The PDK used here is ASAP7 with modified .lib files: the timing, capacitance and power values were changed, while the .lef, .gds and wire RC files are unchanged. All results below are for the modified .lib, and differ from what the original PDK gives.

**config.mk**
```make
export PLATFORM = asap7
export DESIGN_NAME = seg7_scan_decode
export DESIGN_NICKNAME = d
export VERILOG_FILES = /design/src/rtl/seg7_scan_decode.sv
export SDC_FILE = /design/constraint.sdc
export NUM_CORES = 1
export LEC_CHECK = 0
export ABC_AREA = 1
export BC_NLDM_LIB_FILES = /design/modified/asap7sc7p5t_AO_RVT_FF_nldm_211120.lib /design/modified/asap7sc7p5t_INVBUF_RVT_FF_nldm_220122.lib /design/modified/asap7sc7p5t_OA_RVT_FF_nldm_211120.lib /design/modified/asap7sc7p5t_SIMPLE_RVT_FF_nldm_211120.lib /design/modified/asap7sc7p5t_SEQ_RVT_FF_nldm_220123.lib
export BUFFER_PORTS_ARGS = -buffer_cell BUFx2_ASAP7_75t_R
export CORE_ASPECT_RATIO = 1.5
export CORE_MARGIN = 1
export CORE_UTILIZATION = 55
export CORNER = BC
export DETAILED_ROUTE_END_ITERATION = 7
export GPL_TIMING_DRIVEN = 0
export PLACE_DENSITY = 0.82
export SYNTH_ARGS = -nofsm -noshare
export SYNTH_HDL_FRONTEND = slang
export SYNTH_SLANG_ARGS = --single-unit
```
**constraint.sdc**
```tcl
# times in ps, capacitances in fF
create_clock -name clk -period 280 [get_ports clk]
set_input_delay 28 -clock clk [delete_from_list [all_inputs] [get_ports clk]]
set_output_delay 28 -clock clk [all_outputs]
set_load 3 [all_outputs]
```
**src/rtl/seg7_scan_decode.sv**
```systemverilog
// Receive side of a multiplexed 7-segment display: samples the anode enables
// and the a..g segment lines. It waits for each digit to be stable, decodes
// the glyph back to a hex nibble, and hands a 16-bit frame off via valid/ack.
// Ports:
//   clk, reset (sync, active-high)
//   an[3:0] digit enables, an[0] = least significant digit
//   a..g    segment lines
//   value[15:0]    decoded frame {d3,d2,d1,d0}
//   bad_digit[3:0] glyph was not a legal hex pattern
//   out_valid / out_ack  frame handshake
//   overrun  sticky flag: a completed frame was dropped
module seg7_scan_decode #(
    parameter int unsigned STABLE_CYCLES = 16,
    parameter bit          SEG_ACT_LOW   = 1'b1
) (
    input  logic        clk,
    input  logic        reset,
    input  logic [3:0]  an,
    input  logic        a,
    input  logic        b,
    input  logic        c,
    input  logic        d,
    input  logic        e,
    input  logic        f,
    input  logic        g,
    output logic [15:0] value,
    output logic [3:0]  bad_digit,
    output logic        out_valid,
    input  logic        out_ack,
    output logic        overrun
);

    localparam int CW = $clog2(STABLE_CYCLES + 1);
    localparam logic [CW-1:0] CNT_MAX = CW'(STABLE_CYCLES);
    localparam logic [CW-1:0] CNT_CAP = CW'(STABLE_CYCLES - 1);

    // Returns {bad, nibble}; segment order is {a,b,c,d,e,f,g}.
    function automatic logic [4:0] decode(input logic [6:0] seg);
        logic [4:0] r;
        case (seg)
            7'b1111110: r = 5'h00;
            7'b0110000: r = 5'h01;
            7'b1101101: r = 5'h02;
            7'b1111001: r = 5'h03;
            7'b0110011: r = 5'h04;
            7'b1011011: r = 5'h05;
            7'b1011111: r = 5'h06;
            7'b1110000: r = 5'h07;
            7'b1111111: r = 5'h08;
            7'b1111011: r = 5'h09;
            7'b1110111: r = 5'h0A;
            7'b0011111: r = 5'h0B;
            7'b1001110: r = 5'h0C;
            7'b0111101: r = 5'h0D;
            7'b1001111: r = 5'h0E;
            7'b1000111: r = 5'h0F;
            default:    r = 5'h10;
        endcase
        return r;
    endfunction

    logic [10:0]   raw;
    logic [10:0]   s_q, s_d;
    logic [CW-1:0] cnt_q, cnt_d;
    logic [3:0]    seen_q, seen_d;
    logic [15:0]   shadow_q, shadow_d;
    logic [3:0]    sbad_q, sbad_d;
    logic [15:0]   value_q, value_d;
    logic [3:0]    bad_q, bad_d;
    logic          valid_q, valid_d;
    logic          ovr_q, ovr_d;

    logic          match;
    logic          capture;
    logic          frame_done;
    logic          load;
    logic [4:0]    dec;

    // Internal logic is always active-high.
    assign raw = SEG_ACT_LOW ? ~{an, a, b, c, d, e, f, g}
                             :  {an, a, b, c, d, e, f, g};

    always_comb begin
        s_d      = raw;
        cnt_d    = '0;
        seen_d   = seen_q;
        shadow_d = shadow_q;
        sbad_d   = sbad_q;
        value_d  = value_q;
        bad_d    = bad_q;
        valid_d  = valid_q;
        ovr_d    = ovr_q;

        match = (raw == s_q);
        if (match) begin
            cnt_d = (cnt_q == CNT_MAX) ? cnt_q : cnt_q + CW'(1);
        end

        // Saturating count means a held pattern fires exactly once.
        capture    = match && (cnt_q == CNT_CAP) && $onehot(s_q[10:7]);
        dec        = decode(s_q[6:0]);
        frame_done = &seen_q;
        load       = frame_done && (!valid_q || out_ack);

        if (frame_done) begin
            seen_d = '0;
        end

        if (capture) begin
            for (int i = 0; i < 4; i++) begin
                if (s_q[7+i]) begin
                    seen_d[i]          = 1'b1;
                    shadow_d[4*i +: 4] = dec[3:0];
                    sbad_d[i]          = dec[4];
                end
            end
        end

        if (load) begin
            value_d = shadow_q;
            bad_d   = sbad_q;
            valid_d = 1'b1;
        end else begin
            if (frame_done) begin
                ovr_d = 1'b1;
            end
            if (out_ack && valid_q) begin
                valid_d = 1'b0;
            end
        end
    end

    always_ff @(posedge clk) begin
        if (reset) begin
            s_q      <= '0;
            cnt_q    <= '0;
            seen_q   <= '0;
            shadow_q <= '0;
            sbad_q   <= '0;
            value_q  <= '0;
            bad_q    <= '0;
            valid_q  <= 1'b0;
            ovr_q    <= 1'b0;
        end else begin
            s_q      <= s_d;
            cnt_q    <= cnt_d;
            seen_q   <= seen_d;
            shadow_q <= shadow_d;
            sbad_q   <= sbad_d;
            value_q  <= value_d;
            bad_q    <= bad_d;
            valid_q  <= valid_d;
            ovr_q    <= ovr_d;
        end
    end

    assign value     = value_q;
    assign bad_digit = bad_q;
    assign out_valid = valid_q;
    assign overrun   = ovr_q;

endmodule
```
**asap7_excerpts/config.mk**
```make
# From asap7/config.mk (excerpt)
# The design's config.mk overrides what is set with ?=.
export DONT_USE_CELLS          = *x1p*_ASAP7* *xp*_ASAP7*
export DONT_USE_CELLS          += SDF* ICG*
export IO_PLACER_H             ?= M4
export IO_PLACER_V             ?= M5
export PLACE_DENSITY ?= 0.60
export MIN_ROUTING_LAYER       ?= M2
export MIN_CLK_ROUTING_LAYER   ?= M4
export MAX_ROUTING_LAYER       ?= M7
```
**asap7_excerpts/tech.lef**
```lef
# From asap7/lef/asap7_tech_1x_201209.lef (excerpt)
LAYER M2
  TYPE ROUTING ;
  DIRECTION HORIZONTAL ;
  WIDTH 0.018 ;
  PITCH 0.045 0.036 ;
END M2
LAYER M3
  TYPE ROUTING ;
  DIRECTION VERTICAL ;
  PITCH 0.036 ;
  WIDTH 0.018 ;
END M3
LAYER M4
  TYPE ROUTING ;
  DIRECTION HORIZONTAL ;
  PITCH 0.048 ;
  WIDTH 0.024 ;
END M4
LAYER M5
  TYPE ROUTING ;
  DIRECTION VERTICAL ;
  PITCH 0.048 ;
  WIDTH 0.024 ;
END M5
LAYER M6
  TYPE ROUTING ;
  DIRECTION HORIZONTAL ;
  PITCH 0.064 ;
  WIDTH 0.032 ;
END M6
LAYER M7
  TYPE ROUTING ;
  DIRECTION VERTICAL ;
  PITCH 0.064 ;
  WIDTH 0.032 ;
  TYPE ROUTING ;
  DIRECTION VERTICAL ;
END M7
# From asap7/lef/asap7sc7p5t_28_R_1x_220121a.lef (excerpt)
SITE asap7sc7p5t
  CLASS CORE ;
  SIZE 0.054 BY 0.270 ;
END asap7sc7p5t
```
**asap7_excerpts/setRC.tcl**
```tcl
# From asap7/setRC.tcl (excerpt)
# kohm/um and fF/um, for estimates until the routed wires are extracted.
set_layer_rc -layer M2 -resistance 4.62311E-02 -capacitance 1.84542E-01
set_layer_rc -layer M3 -resistance 3.63251E-02 -capacitance 1.53955E-01
set_layer_rc -layer M4 -resistance 2.03083E-02 -capacitance 1.89434E-01
set_layer_rc -layer M5 -resistance 1.93005E-02 -capacitance 1.71593E-01
set_layer_rc -layer M6 -resistance 1.18619E-02 -capacitance 1.76146E-01
set_layer_rc -layer M7 -resistance 1.25311E-02 -capacitance 1.47030E-01
set_wire_rc -signal -resistance 3.23151E-02 -capacitance 1.73323E-01
set_wire_rc -clock -resistance 5.13971E-02 -capacitance 1.44549E-01
```
**asap7_excerpts/modified/cells.lib**
```liberty
/* Modified .lib (not the original ASAP7 values) */
/* An excerpt, not the whole library; the values are the modified ones that the flow read. It holds,
   for a selection of cell families, the type with the most instances after synthesis (run 1). Some
   cells of the worst setup path after synthesis (run 1) are included. Some of that path's arcs have
   their delay table, with only the index points near the path's slews and loads. Of an arc's
   conditions, only those that set its delay on the path are kept. Further tables are examples, with
   their first few index points only. Units and nominal conditions, the same in each file, are given
   once. Other cells, attributes and tables are omitted. */
/* /design/modified/asap7sc7p5t_AO_RVT_FF_nldm_211120.lib (modified) */
library (asap7sc7p5t_AO_RVT_FF_nldm_211120) {
  delay_model : table_lookup;
  capacitive_load_unit (1,ff);
  leakage_power_unit : "1pW";
  time_unit : "1ps";
  voltage_unit : "1V";
  nom_voltage : 0.77;
  lu_table_template (delay_template_7x7_x1) {
    variable_1 : input_net_transition;
    variable_2 : total_output_net_capacitance;
  }
  cell (AOI21x1_ASAP7_75t_R) {
    area : 0.11664;
    leakage_power () {
      value : 70.2896;
    }
    pin (Y) {
      direction : output;
      function : "(!A1 * !B) + (!A2 * !B)";
      timing () {
        related_pin : "A1";
        timing_sense : negative_unate;
        timing_type : combinational;
        cell_rise (delay_template_7x7_x1) {
          index_1 ("5, 10");
          index_2 ("0.36, 0.72, 1.44");
          values ( \
            "6.98272, 8.19511, 10.5051", \
            "8.08277, 9.43057, 11.7806" \
          );
        }
      }
    }
    pin (A1) {
      direction : input;
      capacitance : 1.27698;
      rise_capacitance : 1.25998;
      fall_capacitance : 1.27698;
    }
    pin (A2) {
      direction : input;
      capacitance : 1.12246;
      rise_capacitance : 1.12151;
      fall_capacitance : 1.12246;
    }
    pin (B) {
      direction : input;
      capacitance : 1.27887;
      rise_capacitance : 1.27887;
      fall_capacitance : 1.2763;
    }
  }
}
/* /design/modified/asap7sc7p5t_INVBUF_RVT_FF_nldm_220122.lib (modified) */
library (asap7sc7p5t_INVBUF_RVT_FF_nldm_211120) {
  lu_table_template (delay_template_7x7_x1) {
    variable_1 : input_net_transition;
    variable_2 : total_output_net_capacitance;
  }
  cell (BUFx2_ASAP7_75t_R) {
    area : 0.0729;
    leakage_power () {
      value : 79.1505;
    }
    pin (Y) {
      direction : output;
      function : "A";
      timing () {
        related_pin : "A";
        timing_sense : positive_unate;
        timing_type : combinational;
        cell_rise (delay_template_7x7_x1) {
          index_1 ("5, 10");
          index_2 ("1.44, 2.88, 5.76");
          values ( \
            "16.0413, 18.9322, 24.0586", \
            "17.9688, 20.8524, 25.9819" \
          );
        }
      }
    }
    pin (A) {
      direction : input;
      capacitance : 0.744384;
      rise_capacitance : 0.744384;
      fall_capacitance : 0.743951;
    }
  }
  cell (INVx1_ASAP7_75t_R) {
    area : 0.04374;
    leakage_power () {
      value : 15.3296;
    }
    pin (Y) {
      direction : output;
      function : "!A";
    }
    pin (A) {
      direction : input;
      capacitance : 0.608507;
      rise_capacitance : 0.608473;
      fall_capacitance : 0.608507;
    }
  }
  cell (INVx5_ASAP7_75t_R) {
    area : 0.10206;
    pin (Y) {
      direction : output;
      function : "!A";
      timing () {
        related_pin : "A";
        timing_sense : negative_unate;
        timing_type : combinational;
        cell_fall (delay_template_7x7_x1) {
          index_1 ("40, 80");
          index_2 ("2.88, 5.76");
          values ( \
            "12.957, 18.0852", \
            "15.8487, 22.6705" \
          );
        }
      }
    }
    pin (A) {
      direction : input;
      capacitance : 2.87329;
      rise_capacitance : 2.87329;
      fall_capacitance : 2.8677;
    }
  }
}
/* /design/modified/asap7sc7p5t_OA_RVT_FF_nldm_211120.lib (modified) */
library (asap7sc7p5t_OA_RVT_FF_nldm_211120) {
  lu_table_template (delay_template_7x7_x1) {
    variable_1 : input_net_transition;
    variable_2 : total_output_net_capacitance;
  }
  power_lut_template (power_template_7x7_x1) {
    variable_1 : input_transition_time;
    variable_2 : total_output_net_capacitance;
  }
  cell (OA21x2_ASAP7_75t_R) {
    area : 0.10206;
    leakage_power () {
      value : 56.8286;
    }
    pin (Y) {
      direction : output;
      function : "(A1 * B) + (A2 * B)";
      timing () {
        related_pin : "A1";
        timing_sense : positive_unate;
        timing_type : combinational;
        cell_rise (delay_template_7x7_x1) {
          index_1 ("5, 10, 20");
          index_2 ("1.44, 2.88");
          values ( \
            "23.0389, 26.7666", \
            "25.1917, 28.9203", \
            "29.3191, 33.0093" \
          );
        }
      }
      internal_power () {
        related_pin : "B";
        when : "(!A1 * A2)";
        rise_power (power_template_7x7_x1) {
          index_1 ("5, 10");
          index_2 ("1.44, 2.88");
          values ( \
            "0.170247, 0.178126", \
            "0.165621, 0.172977" \
          );
        }
      }
    }
    pin (A1) {
      direction : input;
      capacitance : 0.630724;
      rise_capacitance : 0.622322;
      fall_capacitance : 0.630724;
    }
    pin (A2) {
      direction : input;
      capacitance : 0.66146;
      rise_capacitance : 0.66146;
      fall_capacitance : 0.661389;
    }
    pin (B) {
      direction : input;
      capacitance : 0.649047;
      rise_capacitance : 0.649047;
      fall_capacitance : 0.641837;
    }
  }
}
/* /design/modified/asap7sc7p5t_SIMPLE_RVT_FF_nldm_211120.lib (modified) */
library (asap7sc7p5t_SIMPLE_RVT_FF_nldm_250407) {
  lu_table_template (delay_template_7x7) {
    variable_1 : input_net_transition;
    variable_2 : total_output_net_capacitance;
  }
  power_lut_template (power_template_7x7) {
    variable_1 : input_transition_time;
    variable_2 : total_output_net_capacitance;
  }
  cell (AND2x2_ASAP7_75t_R) {
    area : 0.08748;
    cell_leakage_power : 83.1644;
    leakage_power () {
      value : 83.1644;
    }
    pin (Y) {
      direction : output;
      function : "(A * B)";
      timing () {
        related_pin : "A";
        timing_sense : positive_unate;
        timing_type : combinational;
        cell_rise (delay_template_7x7) {
          index_1 ("5, 10, 20");
          index_2 ("1.44, 2.88, 5.76");
          values ( \
            "18.0316, 21.1191, 26.4451", \
            "19.2351, 22.3197, 27.6387", \
            "21.3831, 24.484, 29.8188" \
          );
        }
      }
    }
    pin (A) {
      direction : input;
      capacitance : 0.605114;
      rise_capacitance : 0.605114;
      fall_capacitance : 0.593033;
    }
    pin (B) {
      direction : input;
      capacitance : 0.617402;
      rise_capacitance : 0.616469;
      fall_capacitance : 0.617402;
    }
  }
  cell (NAND2x1_ASAP7_75t_R) {
    area : 0.08748;
    cell_leakage_power : 31.3998;
    leakage_power () {
      value : 31.3998;
    }
    pin (Y) {
      direction : output;
      function : "(!A) + (!B)";
    }
    pin (A) {
      direction : input;
      capacitance : 1.28399;
      rise_capacitance : 1.28399;
      fall_capacitance : 1.24392;
    }
    pin (B) {
      direction : input;
      capacitance : 1.28585;
      rise_capacitance : 1.28394;
      fall_capacitance : 1.28585;
    }
  }
  cell (NAND2x2_ASAP7_75t_R) {
    area : 0.1458;
    pin (Y) {
      direction : output;
      function : "(!A) + (!B)";
      timing () {
        related_pin : "A";
        timing_sense : negative_unate;
        timing_type : combinational;
        cell_rise (delay_template_7x7) {
          index_1 ("10, 20, 40");
          index_2 ("5.76, 11.52");
          values ( \
            "22.2139, 33.4135", \
            "27.212, 38.4468", \
            "36.0532, 48.5997" \
          );
        }
      }
    }
    pin (A) {
      direction : input;
      capacitance : 2.49792;
      rise_capacitance : 2.49792;
      fall_capacitance : 2.42307;
    }
    pin (B) {
      direction : input;
      capacitance : 2.64389;
      rise_capacitance : 2.63936;
      fall_capacitance : 2.64389;
    }
  }
  cell (NOR2x1_ASAP7_75t_R) {
    area : 0.08748;
    cell_leakage_power : 31.6523;
    leakage_power () {
      value : 31.6523;
    }
    pin (Y) {
      direction : output;
      function : "(!A * !B)";
      internal_power () {
        related_pin : "B";
        rise_power (power_template_7x7) {
          index_1 ("5, 10");
          index_2 ("0.72, 1.44, 2.88");
          values ( \
            "0.407944, 0.417372, 0.424954", \
            "0.397462, 0.40528, 0.415584" \
          );
        }
      }
    }
    pin (A) {
      direction : input;
      capacitance : 0.936918;
      rise_capacitance : 0.905365;
      fall_capacitance : 0.936918;
    }
    pin (B) {
      direction : input;
      capacitance : 0.949603;
      rise_capacitance : 0.949603;
      fall_capacitance : 0.947918;
    }
  }
  cell (NOR2x2_ASAP7_75t_R) {
    area : 0.1458;
    pin (Y) {
      direction : output;
      function : "(!A * !B)";
      timing () {
        related_pin : "A";
        timing_sense : negative_unate;
        timing_type : combinational;
        cell_rise (delay_template_7x7) {
          index_1 ("10, 20, 40");
          index_2 ("1.44, 2.88, 5.76");
          values ( \
            "8.83465, 11.0295, 15.1962", \
            "10.5417, 13.1671, 17.7913", \
            "12.8327, 16.0601, 21.5945" \
          );
        }
      }
    }
    pin (A) {
      direction : input;
      capacitance : 1.81315;
      rise_capacitance : 1.75335;
      fall_capacitance : 1.81315;
    }
    pin (B) {
      direction : input;
      capacitance : 1.91486;
      rise_capacitance : 1.91486;
      fall_capacitance : 1.91123;
    }
  }
  cell (NOR3x2_ASAP7_75t_R) {
    area : 0.2916;
    pin (Y) {
      direction : output;
      function : "(!A * !B * !C)";
      timing () {
        related_pin : "A";
        timing_sense : negative_unate;
        timing_type : combinational;
        cell_fall (delay_template_7x7) {
          index_1 ("40, 80");
          index_2 ("2.88, 5.76, 11.52, 23.04");
          values ( \
            "17.7491, 23.6254, 32.9603, 48.278", \
            "22.7884, 30.4517, 42.6224, 61.5957" \
          );
        }
      }
    }
    pin (A) {
      direction : input;
      capacitance : 2.4944;
      rise_capacitance : 2.4944;
      fall_capacitance : 2.48536;
    }
    pin (B) {
      direction : input;
      capacitance : 2.43848;
      rise_capacitance : 2.35321;
      fall_capacitance : 2.43848;
    }
    pin (C) {
      direction : input;
      capacitance : 2.26342;
      rise_capacitance : 2.17143;
      fall_capacitance : 2.26342;
    }
  }
  cell (OR4x1_ASAP7_75t_R) {
    area : 0.10206;
    cell_leakage_power : 50.5347;
    leakage_power () {
      value : 50.5347;
    }
    pin (Y) {
      direction : output;
      function : "(A) + (B) + (C) + (D)";
      timing () {
        related_pin : "A";
        timing_sense : positive_unate;
        timing_type : combinational;
        cell_rise (delay_template_7x7) {
          index_1 ("5, 10");
          index_2 ("0.72, 1.44, 2.88");
          values ( \
            "18.1244, 21.8666, 28.8848", \
            "20.714, 24.4607, 31.4995" \
          );
        }
      }
    }
    pin (A) {
      direction : input;
      capacitance : 0.762039;
      rise_capacitance : 0.762039;
      fall_capacitance : 0.760241;
    }
    pin (B) {
      direction : input;
      capacitance : 0.711828;
      rise_capacitance : 0.698487;
      fall_capacitance : 0.711828;
    }
    pin (C) {
      direction : input;
      capacitance : 0.710307;
      rise_capacitance : 0.695613;
      fall_capacitance : 0.710307;
    }
    pin (D) {
      direction : input;
      capacitance : 0.731314;
      rise_capacitance : 0.715337;
      fall_capacitance : 0.731314;
    }
  }
  cell (XOR2x1_ASAP7_75t_R) {
    area : 0.17496;
    pin (Y) {
      direction : output;
      function : "(A * !B) + (!A * B)";
      timing () {
        related_pin : "A";
        timing_sense : positive_unate;
        timing_type : combinational;
        when : "!B";
        cell_rise (delay_template_7x7) {
          index_1 ("40, 80, 160");
          index_2 ("0.72, 1.44, 2.88");
          values ( \
            "28.3899, 31.3005, 36.7743", \
            "34.2642, 37.1804, 42.626", \
            "41.3023, 44.3648, 49.8177" \
          );
        }
      }
    }
    pin (A) {
      direction : input;
      capacitance : 1.61543;
      rise_capacitance : 1.61543;
      fall_capacitance : 1.60331;
    }
    pin (B) {
      direction : input;
      capacitance : 1.61207;
      rise_capacitance : 1.61207;
      fall_capacitance : 1.55374;
    }
  }
  cell (XOR2x2_ASAP7_75t_R) {
    area : 0.16038;
    cell_leakage_power : 143.525;
    leakage_power () {
      value : 143.525;
    }
    pin (Y) {
      direction : output;
      function : "(A * !B) + (!A * B)";
    }
    pin (A) {
      direction : input;
      capacitance : 0.946035;
      rise_capacitance : 0.872783;
      fall_capacitance : 0.946035;
    }
    pin (B) {
      direction : input;
      capacitance : 1.02765;
      rise_capacitance : 1.02765;
      fall_capacitance : 1.02144;
    }
  }
}
/* /design/modified/asap7sc7p5t_SEQ_RVT_FF_nldm_220123.lib (modified) */
library (asap7sc7p5t_SEQ_RVT_FF_nldm_220123) {
  lu_table_template (delay_template_7x7) {
    variable_1 : input_net_transition;
    variable_2 : total_output_net_capacitance;
  }
  power_lut_template (passive_power_template_7x1) {
    variable_1 : input_transition_time;
  }
  cell (DFFHQNx1_ASAP7_75t_R) {
    area : 0.2916;
    leakage_power () {
      value : 90.4188;
    }
    pin (QN) {
      direction : output;
      function : "IQN";
      timing () {
        related_pin : "CLK";
        timing_sense : non_unate;
        timing_type : rising_edge;
        cell_rise (delay_template_7x7) {
          index_1 ("5, 10");
          index_2 ("5.76, 11.52");
          values ( \
            "59.9134, 78.425", \
            "61.7228, 80.2496" \
          );
        }
      }
    }
    pin (CLK) {
      direction : input;
      capacitance : 0.448929;
      rise_capacitance : 0.445006;
      fall_capacitance : 0.448929;
      internal_power () {
        when : "(!D * !QN)";
        fall_power (passive_power_template_7x1) {
          index_1 ("5, 10");
          values ( \
            "0.547454, 0.543034" \
          );
        }
      }
    }
    pin (D) {
      direction : input;
      capacitance : 0.534361;
      rise_capacitance : 0.534361;
      fall_capacitance : 0.53256;
    }
    ff (IQN,IQNN) {
      clocked_on : "CLK";
      next_state : "!D";
    }
  }
}
```
# results with the modified .lib
# Use of the excerpt's cells after synthesis (run 1)
# cell_type n area_um2
set synth_cells_by_type {}
lappend synth_cells_by_type {NOR2x1 64 5.599}
lappend synth_cells_by_type {DFFHQNx1 62 18.079}
lappend synth_cells_by_type {INVx1 59 2.581}
lappend synth_cells_by_type {OA21x2 46 4.695}
lappend synth_cells_by_type {NAND2x1 18 1.575}
lappend synth_cells_by_type {AND2x2 11 0.962}
lappend synth_cells_by_type {BUFx2 9 0.656}
lappend synth_cells_by_type {XOR2x2 8 1.283}
lappend synth_cells_by_type {NOR2x2 7 1.021}
lappend synth_cells_by_type {NAND2x2 6 0.875}
lappend synth_cells_by_type {NOR3x2 5 1.458}
lappend synth_cells_by_type {AOI21x1 5 0.583}
lappend synth_cells_by_type {XOR2x1 3 0.525}
lappend synth_cells_by_type {INVx5 1 0.102}
lappend synth_cells_by_type {OR4x1 1 0.102}
lappend synth_cells_by_type {{other types (12)} 70 9.725}
lappend synth_cells_by_type {total 375 49.820}

# Worst setup path after synthesis (run 1), arc by arc
# OpenSTA, ideal clock, no wires.
dict set report synth_path_start {
  path_kind {register -> register}
  launch_clk_at_ps 0.0
}
# cell_type arc edges in_slew_ps fanout load_fF cell_delay_ps
set synth_arcs {}
lappend synth_arcs {DFFHQNx1 {CLK -> QN} {rise -> rise} 0.0 5 6.88 61.7}
lappend synth_arcs {XOR2x1 {A -> Y} {rise -> rise} 56.0 1 0.95 31.7}
lappend synth_arcs {NOR2x1 {B -> Y} {rise -> fall} 26.6 1 1.24 12.8}
lappend synth_arcs {NAND2x1 {A -> Y} {fall -> rise} 14.3 2 5.37 34.0}
lappend synth_arcs {INVx5 {A -> Y} {rise -> fall} 54.3 1 2.42 13.1}
lappend synth_arcs {NAND2x2 {A -> Y} {fall -> rise} 18.4 5 10.93 36.5}
lappend synth_arcs {NOR3x2 {A -> Y} {rise -> fall} 56.3 7 6.70 28.1}
lappend synth_arcs {INVx2 {A -> Y} {fall -> rise} 36.4 1 0.95 14.5}
lappend synth_arcs {NOR2x1 {B -> Y} {rise -> fall} 17.2 1 1.81 13.0}
lappend synth_arcs {NOR2x2 {A -> Y} {fall -> rise} 19.9 1 0.53 8.9}
dict set report synth_capture {
  t_arrival_ps 254.2
  required_time_ps 262.6
  slack_ps 8.3
}

# results with the modified .lib
==> PnR_summary.wiki, run 1 <==
{| class="wikitable"
! Metric !! Value
|-
| Run status || finished clean
|-
| Setup slack after layout || 1.46 ps
|-
| IR Drop Worst-Case VDD || 0.00285 V
|-
| Synthesized area per cell || 0.133 um2
|-
| Via-per-instance ratio || 5.56
|-
| Iteration-0 DRC count of the detailed router || 42
|-
| Type of the worst setup path || register to register
|-
| Total global routing overflow || 0
|-
| Library cell with the highest instance count after synthesis || NOR2x1_ASAP7_75t_R
|-
| Clock transition at the registers of the reported paths || 18 ps
|-
| Worst-Skew Late Latency || 59 ps
|-
| Effective utilization at floorplan || 56.9%
|-
| Fraction of layout cells with a size suffix above 1 || 43.5%
|-
| Die X || 9.77 um
|-
| Number of max-capacitance violations reported || 0
|-
| Net count, final || 470
|-
| Maximum clock insertion buffer count || 2
|-
| Yosys synthesis warning count || 1
|-
| # diodes || 0
|-
| GRT Util Overall || 7.78%
|-
| Critical path buffer and inverter count || 2
|-
| Top FF cell, synth || DFFHQNx1_ASAP7_75t_R
|-
| Kind of capture point of the worst setup path || register
|-
| Power density cells || 8650 nW/um2
|-
| Iteration count of the initial detailed-routing pass || 4
|-
| Die area || 133 um2
|-
| RD Place Congestion || 0.518
|-
| Number of placement rows || 42
|-
| H-tree Lvls || 3
|-
| Buffer type at the clock tree root || BUFx4_ASAP7_75t_R
|-
| Cell Chain, Critical Path || XOR2x2, NOR2x2, NAND2x2, INVx5, NAND2x2, NOR3x2, INVx2, NOR2x1, NOR2x2
|-
| Worst slew slack as a fraction of its limit || 79.2%
|-
| Via count of the first global-routing pass || 3099
|-
| Min-Delay Path Class || input port to register
|-
| Total via count in the routed design || 3025
|-
| Area share of the leading cell type in the synthesized netlist || 36.3%
|-
| Syn Nets || 389
|-
| Count of pins on the block boundary || 36
|-
| Critical path origin || s_q[1]
|-
| Post-place setup slack || -14.3 ps
|-
| Layout Utilization || 67.8%
|-
| Arrival time worst endpoint || 329 ps
|-
| Total wire length after detailed routing || 793 um
|-
| Detailed placement HPWL || 597 um
|-
| DRC violations left || 0
|-
| Number of clock sinks seen by CTS || 62
|-
| Tot Pwr || 0.514 mW
|-
| Library cell with the largest summed area after synthesis || DFFHQNx1_ASAP7_75t_R
|-
| Wire length of the first global-routing pass || 1310 um
|-
| Share of flip-flops with an asynchronous set or reset || 0%
|-
| Critical Path RT || 330 ps
|-
| Highest cell delay on the worst timing path || 58 ps
|-
| Post-Synthesis Cells || 375
|-
| Critical-path top delay cell || DFFHQNx1_ASAP7_75t_R
|-
| Worst-path maximum fanout || 7
|-
| Upper clock frequency limit || 3.59 GHz
|-
| Routed Antenna Nets || 0
|-
| Number of pins exceeding their max-slew limit in the final report || 0
|-
| Beginning of the worst hold path || an[2]
|-
| Kind of start point of the critical path || register
|-
| Setup violation total in the final timing report || 0
|-
| RSZ-0062 raised after global routing || true
|-
| Post-route fraction of the period consumed by the critical path || 99.5%
|-
| Average detailed-routed wire length per instance || 1.46 um
|-
| Final min period || 279 ps
|-
| Layout Area Growth over Synthesis || 19.3%
|-
| Setup Skew || 3.03 ps
|-
| Area inside the core boundary || 87.6 um2
|-
| R2R Path Start || s_q[1]
|-
| Netlist area before placement || 49.8 um2
|-
| Pin slew with the least headroom to its limit || 66.5 ps
|-
| Setup TNS || 0 ps
|-
| Number of CTS-inserted buffers || 9
|-
| Sequential element share of the synthesized area || 36.3%
|-
| Cell types with the largest area share after synthesis || DFFHQNx1_ASAP7_75t_R 36%, NOR3x1_ASAP7_75t_R 11%, NOR2x1_ASAP7_75t_R 11%, OA21x2_ASAP7_75t_R 9.4%, INVx1_ASAP7_75t_R 5.2%
|-
| #FFs+latches synth || 62
|-
| Top cells by count, synth || 64 x NOR2x1_ASAP7_75t_R, 62 x DFFHQNx1_ASAP7_75t_R, 59 x INVx1_ASAP7_75t_R
|-
| Fin. Hold Viols || 0
|-
| TritonCTS clock tree || done
|-
| Die Height || 13.7 um
|-
| Port buffer count || 35
|-
| Largest net degree at the start of global routing || 11
|-
| Kind of cell adding the most delay to the critical path || simple AND/OR/NAND/NOR gates
|-
| Static power due to leakage || 26.0 nW
|-
| Cell variety after synth || 27
|}
power breakdown:
group	switching, mW	leakage [nW]	internal [mW]	total, mW
clock network	0.114	0.950	0.0832	0.197
logic	0.0384	18.9	0.0232	0.0615
registers	0.00455	6.22	0.251	0.255
total	0.157	26.0	0.357	0.514
layout make-up:
cell class | count | area [um2]
clock inverter | 3 | 0.219
timing repair buffer | 70 | 5.39
fill | 435 | 28.2
tap | 84 | 2.45
buffer | 15 | 1.59
multi-input combinational | 232 | 27.3
sequential | 62 | 18.2
clock buffer | 12 | 1.27
inverter | 66 | 3.05
registers in the layout (all words and copies together), names as in the netlist:
signal     flops
shadow_q      16
seen_q         4
sbad_q         4
out_valid      1
overrun        1
cnt_q          5
bad_digit      4
value         16
s_q           11
through the flow:
| step | instance area, um2 | hold WS, ps | std cells |
|---|---|---|---|
| final | 59.4 | 8.94 | 544 |
| after global placement | 54.8 | 41.9 | 494 |
| after global routing | 59.4 | 5.50 | 544 |
| after CTS | 58.2 | 5.98 | 533 |
| after detailed placement | 54.8 | 42.3 | 494 |
| after floorplan | 49.8 | 23.3 | 375 |
worst min-delay path, delay by kind of cell:
family,cells,cell delay [ps]
buf+inv,3,47
simple gates,1,8
cells by family (layout without fill, tap and decap cells):
logic type / after synthesis / in the layout / synth area share, %
simple gates: 158 / 158 / 36.9
buf+inv: 81 / 166 / 9.28
xor+xnor: 14 / 14 / 4.59
flops: 62 / 62 / 36.3
compound gates: 60 / 60 / 12.9
path summary, 6_finish.rpt:
kind	end	slack [ps]	depth (start not counted)
setup / recovery	sbad_q[1]	1	9
hold / removal	s_q[9]	9	4
setup reg to reg	sbad_q[1]	1	9
hold reg to reg	cnt_q[0]	54	1
layer usage:
metal  global-route usage, %  wire [um]
M2                      13.1        263
M3                      18.6        463
M4                      2.98         42
M5                      2.74         23
M6                         0          0
M7                         0          0
repair_timing:
| action | 4_1_cts | 5_1_grt |
|---|---|---|
| gates resized for setup | 5 | 4 |
| endpoints found under the setup margin | 14 | 13 |
| setup buffers | 1 | 11 |
| pin swaps | 3 | 10 |
| hold buffers | 23 | 0 |
| hold endpoints to repair | 12 | 0 |
cells in the final DEF, fill, tap and decap left out, types with 2 or more instances in the layout:
| master | count |
|---|---|
| AOI22x1_ASAP7_75t_R | 3 |
| NAND3x1_ASAP7_75t_R | 3 |
| NOR3x2_ASAP7_75t_R | 5 |
| DFFHQNx1_ASAP7_75t_R | 57 |
| XOR2x1_ASAP7_75t_R | 3 |
| INVx4_ASAP7_75t_R | 2 |
| AOI21x1_ASAP7_75t_R | 5 |
| NAND2x2_ASAP7_75t_R | 7 |
| OA21x2_ASAP7_75t_R | 46 |
| AND3x1_ASAP7_75t_R | 8 |
| NOR2x2_ASAP7_75t_R | 9 |
| XOR2x2_ASAP7_75t_R | 8 |
| BUFx4_ASAP7_75t_R | 9 |
| BUFx2_ASAP7_75t_R | 67 |
| NOR2x1_ASAP7_75t_R | 62 |
| NAND2x1_ASAP7_75t_R | 17 |
| INVx1_ASAP7_75t_R | 60 |
| DFFHQNx2_ASAP7_75t_R | 5 |
| INVx2_ASAP7_75t_R | 5 |
| BUFx5_ASAP7_75t_R | 2 |
| XNOR2x2_ASAP7_75t_R | 3 |
| AND2x2_ASAP7_75t_R | 11 |
| NOR3x1_ASAP7_75t_R | 35 |
| BUFx3_ASAP7_75t_R | 11 |
| OAI21x1_ASAP7_75t_R | 4 |
| BUFx6f_ASAP7_75t_R | 6 |
(Power assumes the default switching activity.)
==> run 2, diff against run 1 <==
--- a/config.mk
+++ b/config.mk
@@ -8,13 +8,14 @@
 export ABC_AREA = 1
 export BC_NLDM_LIB_FILES = /design/modified/asap7sc7p5t_AO_RVT_FF_nldm_211120.lib /design/modified/asap7sc7p5t_INVBUF_RVT_FF_nldm_220122.lib /design/modified/asap7sc7p5t_OA_RVT_FF_nldm_211120.lib /design/modified/asap7sc7p5t_SIMPLE_RVT_FF_nldm_211120.lib /design/modified/asap7sc7p5t_SEQ_RVT_FF_nldm_220123.lib
 export BUFFER_PORTS_ARGS = -buffer_cell BUFx2_ASAP7_75t_R
-export CORE_ASPECT_RATIO = 1.5
 export CORE_MARGIN = 1
 export CORE_UTILIZATION = 55
 export CORNER = BC
+export CTS_CLUSTER_SIZE = 28
 export DETAILED_ROUTE_END_ITERATION = 7
 export GPL_TIMING_DRIVEN = 0
 export PLACE_DENSITY = 0.82
+export SLEW_MARGIN = 30
 export SYNTH_ARGS = -nofsm -noshare
 export SYNTH_HDL_FRONTEND = slang
 export SYNTH_SLANG_ARGS = --single-unit
# results with the modified .lib
==> run 2 against run 1 <==
  * Fmax rose by 1.5%
  * Core utilization rose by 0.79 points
  * Via count rose by 0.13%
  * Combinational power rose by 3.6%
  * Power fell by 2.4%
  * Non-clock buffer count rose by 7
  * Cell count fell by 1.5%
  * Routed wire length fell by 7.6%
  * Worst hold slack got worse by 2.3 ps
  * Sequential power barely moved
  * Critical path type unchanged
  * Largest cell class unchanged
  * Highest routed layer unchanged
==> PnR_summary.wiki, run 2 (synthesized netlist as in run 1, its figures left out) <==
{| class="wikitable"
! Metric !! Value
|-
| Run status || finished clean
|-
| TritonCTS clock tree || done
|-
| RD Place Congestion || 0.547
|-
| RSZ-0062 raised after global routing || true
|-
| Critical path origin || s_q[8]
|-
| Maximum clock insertion buffer count || 2
|-
| Average detailed-routed wire length per instance || 1.37 um
|-
| Gr busiest metal || M3
|-
| GR Util M4 || 2.42%
|-
| Layout Area Growth over Synthesis || 19.5%
|-
| Detailed placement HPWL || 567 um
|-
| H-tree Lvls || 3
|-
| Setup slack after layout || 5.46 ps
|-
| Worst-path maximum fanout || 8
|-
| Number of cells on the worst hold path || 4
|-
| Worst reg2reg path endpoint || sbad_q[3]
|-
| Setup violation total in the final timing report || 0
|-
| Final min period || 275 ps
|-
| Kind of start point of the critical path || register
|-
| Most frequent standard cell in the layout excluding fill and tap cells || BUFx2_ASAP7_75t_R
|-
| Arrival time worst endpoint || 324 ps
|-
| Tot Pwr || 0.501 mW
|-
| Power density cells || 8420 nW/um2
|-
| Beginning of the worst hold path || f
|-
| Number of pins exceeding their max-slew limit in the final report || 0
|-
| DRC violations left || 0
|-
| Type of the worst setup path || register to register
|-
| Iteration count of the initial detailed-routing pass || 3
|-
| Post-place setup slack || -10.4 ps
|-
| Worst slew slack as a fraction of its limit || 78.4%
|-
| Net count, final || 477
|-
| Number of CTS-inserted buffers || 9
|-
| Setup Skew || 4.79 ps
|-
| Count of cells along the worst register-to-register path || 9
|-
| GRT Util Overall || 7.35%
|-
| Worst R2R Setup Slack || 5 ps
|-
| Die area || 133 um2
|-
| Count of pins on the block boundary || 36
|-
| Pin slew with the least headroom to its limit || 69.1 ps
|-
| Effective utilization at floorplan || 57.4%
|-
| Area inside the core boundary || 86.8 um2
|-
| Min-Delay Path Class || input port to register
|-
| Die Height || 11.5 um
|-
| IR Drop Worst-Case VDD || 0.00230 V
|-
| Routed Antenna Nets || 0
|-
| Via count of the first global-routing pass || 3081
|-
| Commonest non-fill, non-tap cells in the layout || 76 x BUFx2_ASAP7_75t_R, 63 x NOR2x1_ASAP7_75t_R, 60 x INVx1_ASAP7_75t_R
|-
| Fraction of layout cells with a size suffix above 1 || 44.7%
|-
| Total wire length after detailed routing || 733 um
|-
| Post-route fraction of the period consumed by the critical path || 98.0%
|-
| Upper clock frequency limit || 3.64 GHz
|-
| Via-per-instance ratio || 5.65
|-
| Buffer type at the clock tree root || BUFx2_ASAP7_75t_R
|-
| Wire length of the first global-routing pass || 1300 um
|-
| Clock transition at the registers of the reported paths || 27 ps
|-
| Kind of capture point of the worst setup path || register
|-
| Largest net degree at the start of global routing || 11
|-
| R2R Path Start || s_q[8]
|-
| M2 Usage GRT || 15.1%
|-
| Total via count in the routed design || 3029
|-
| Number of clock sinks seen by CTS || 62
|-
| Number of placement rows || 34
|-
| Iteration-0 DRC count of the detailed router || 39
|-
| End of the worst hold path || s_q[1]
|-
| Worst-Skew Late Latency || 60 ps
|-
| # diodes || 0
|-
| Fin. Hold Viols || 0
|-
| Critical Path RT || 329 ps
|-
| Static power due to leakage || 26.6 nW
|-
| Port buffer count || 35
|-
| Die X || 11.5 um
|-
| Total global routing overflow || 0
|-
| Number of max-capacitance violations reported || 0
|-
| M3 Track Usage GR || 15.9%
|}
-- run 2: cell types whose count changed in the layout (fill, tap and decap cells not counted), moves of 2 or more --
cell,before,now
BUFx6f_ASAP7_75t_R,6,8
BUFx2_ASAP7_75t_R,67,76
BUFx4_ASAP7_75t_R,9,0
BUFx4f_ASAP7_75t_R,1,3
BUFx3_ASAP7_75t_R,11,16
INVx4_ASAP7_75t_R,2,0
-- run 2: where the power goes --
group / switching [mW] / total [mW] / internal [mW]
Clock: 0.115 / 0.184 / 0.0694
Combinational: 0.0392 / 0.0637 / 0.0245
Sequential: 0.00330 / 0.254 / 0.250
Total: 0.157 / 0.501 / 0.344
-- run 2: what timing repair did --
action,in CTS,in global routing
endpoints found under the setup margin,18,18
setup buffers,12,7
hold buffers,23,0
pin swaps,4,7
gates resized for setup,6,3
hold endpoints to repair,12,0
-- run 2: worst max path at each step --
stage | slack [ps] | end | cells after the start
6_report | 5 | sbad_q[3] | 9
5_1_grt | -4 | sbad_q[3] | 9
4_1_cts | 2 | sbad_q[0] | 9
3_5_place_dp | -10 | sbad_q[0] | 9
3_3_place_gp | -7 | sbad_q[3] | 9
2_1_floorplan | 8 | sbad_q[0] | 9
-- run 2: layer usage --
metal	wire length (um)	vias up	part of all wire, %
M7	0	-	0
M6	0	0	0
M5	16	0	2.2
M4	47	24	6.4
M3	376	96	51
M2	293	1578	40
M1	-	1331	-
-- run 2: area by class of cell --
| class | count | area, um2 |
|---|---|---|
| multi-input combinational | 232 | 27.3 |
| fill | 426 | 27.2 |
| sequential | 62 | 18.2 |
| timing repair buffer | 77 | 6.12 |
| inverter | 66 | 3.03 |
| tap | 68 | 1.98 |
| buffer | 15 | 1.59 |
| clock buffer | 14 | 1.24 |
| clock inverter | 2 | 0.117 |
-- run 2: worst max-delay path: stages (launching register included) --
cell and delay, ps:
DFFHQNx1_ASAP7_75t_R 51, BUFx6f_ASAP7_75t_R 24, XNOR2x2_ASAP7_75t_R 43, NAND2x2_ASAP7_75t_R 20
NOR2x2_ASAP7_75t_R 15, NAND2x2_ASAP7_75t_R 34, NOR3x2_ASAP7_75t_R 34, INVx2_ASAP7_75t_R 16
NOR2x1_ASAP7_75t_R 14, NOR2x2_ASAP7_75t_R 9
-- run 2: through the flow --
step / TNS (ps) / instance area, um2 / cells / hold WS [ps] / utilization (%)
3_5_place_dp: -40.8 / 54.4 / 478 / 41.5 / 62.7
6_report: 0 / 59.5 / 536 / 6.68 / 68.6
5_1_grt: -3.69 / 59.5 / 536 / 5.23 / 68.6
2_1_floorplan: 0 / 49.8 / 375 / 23.3 / -
4_1_cts: 0 / 58.6 / 529 / 5.53 / 67.6
3_3_place_gp: -26.4 / 54.4 / 478 / 41.7 / 62.7
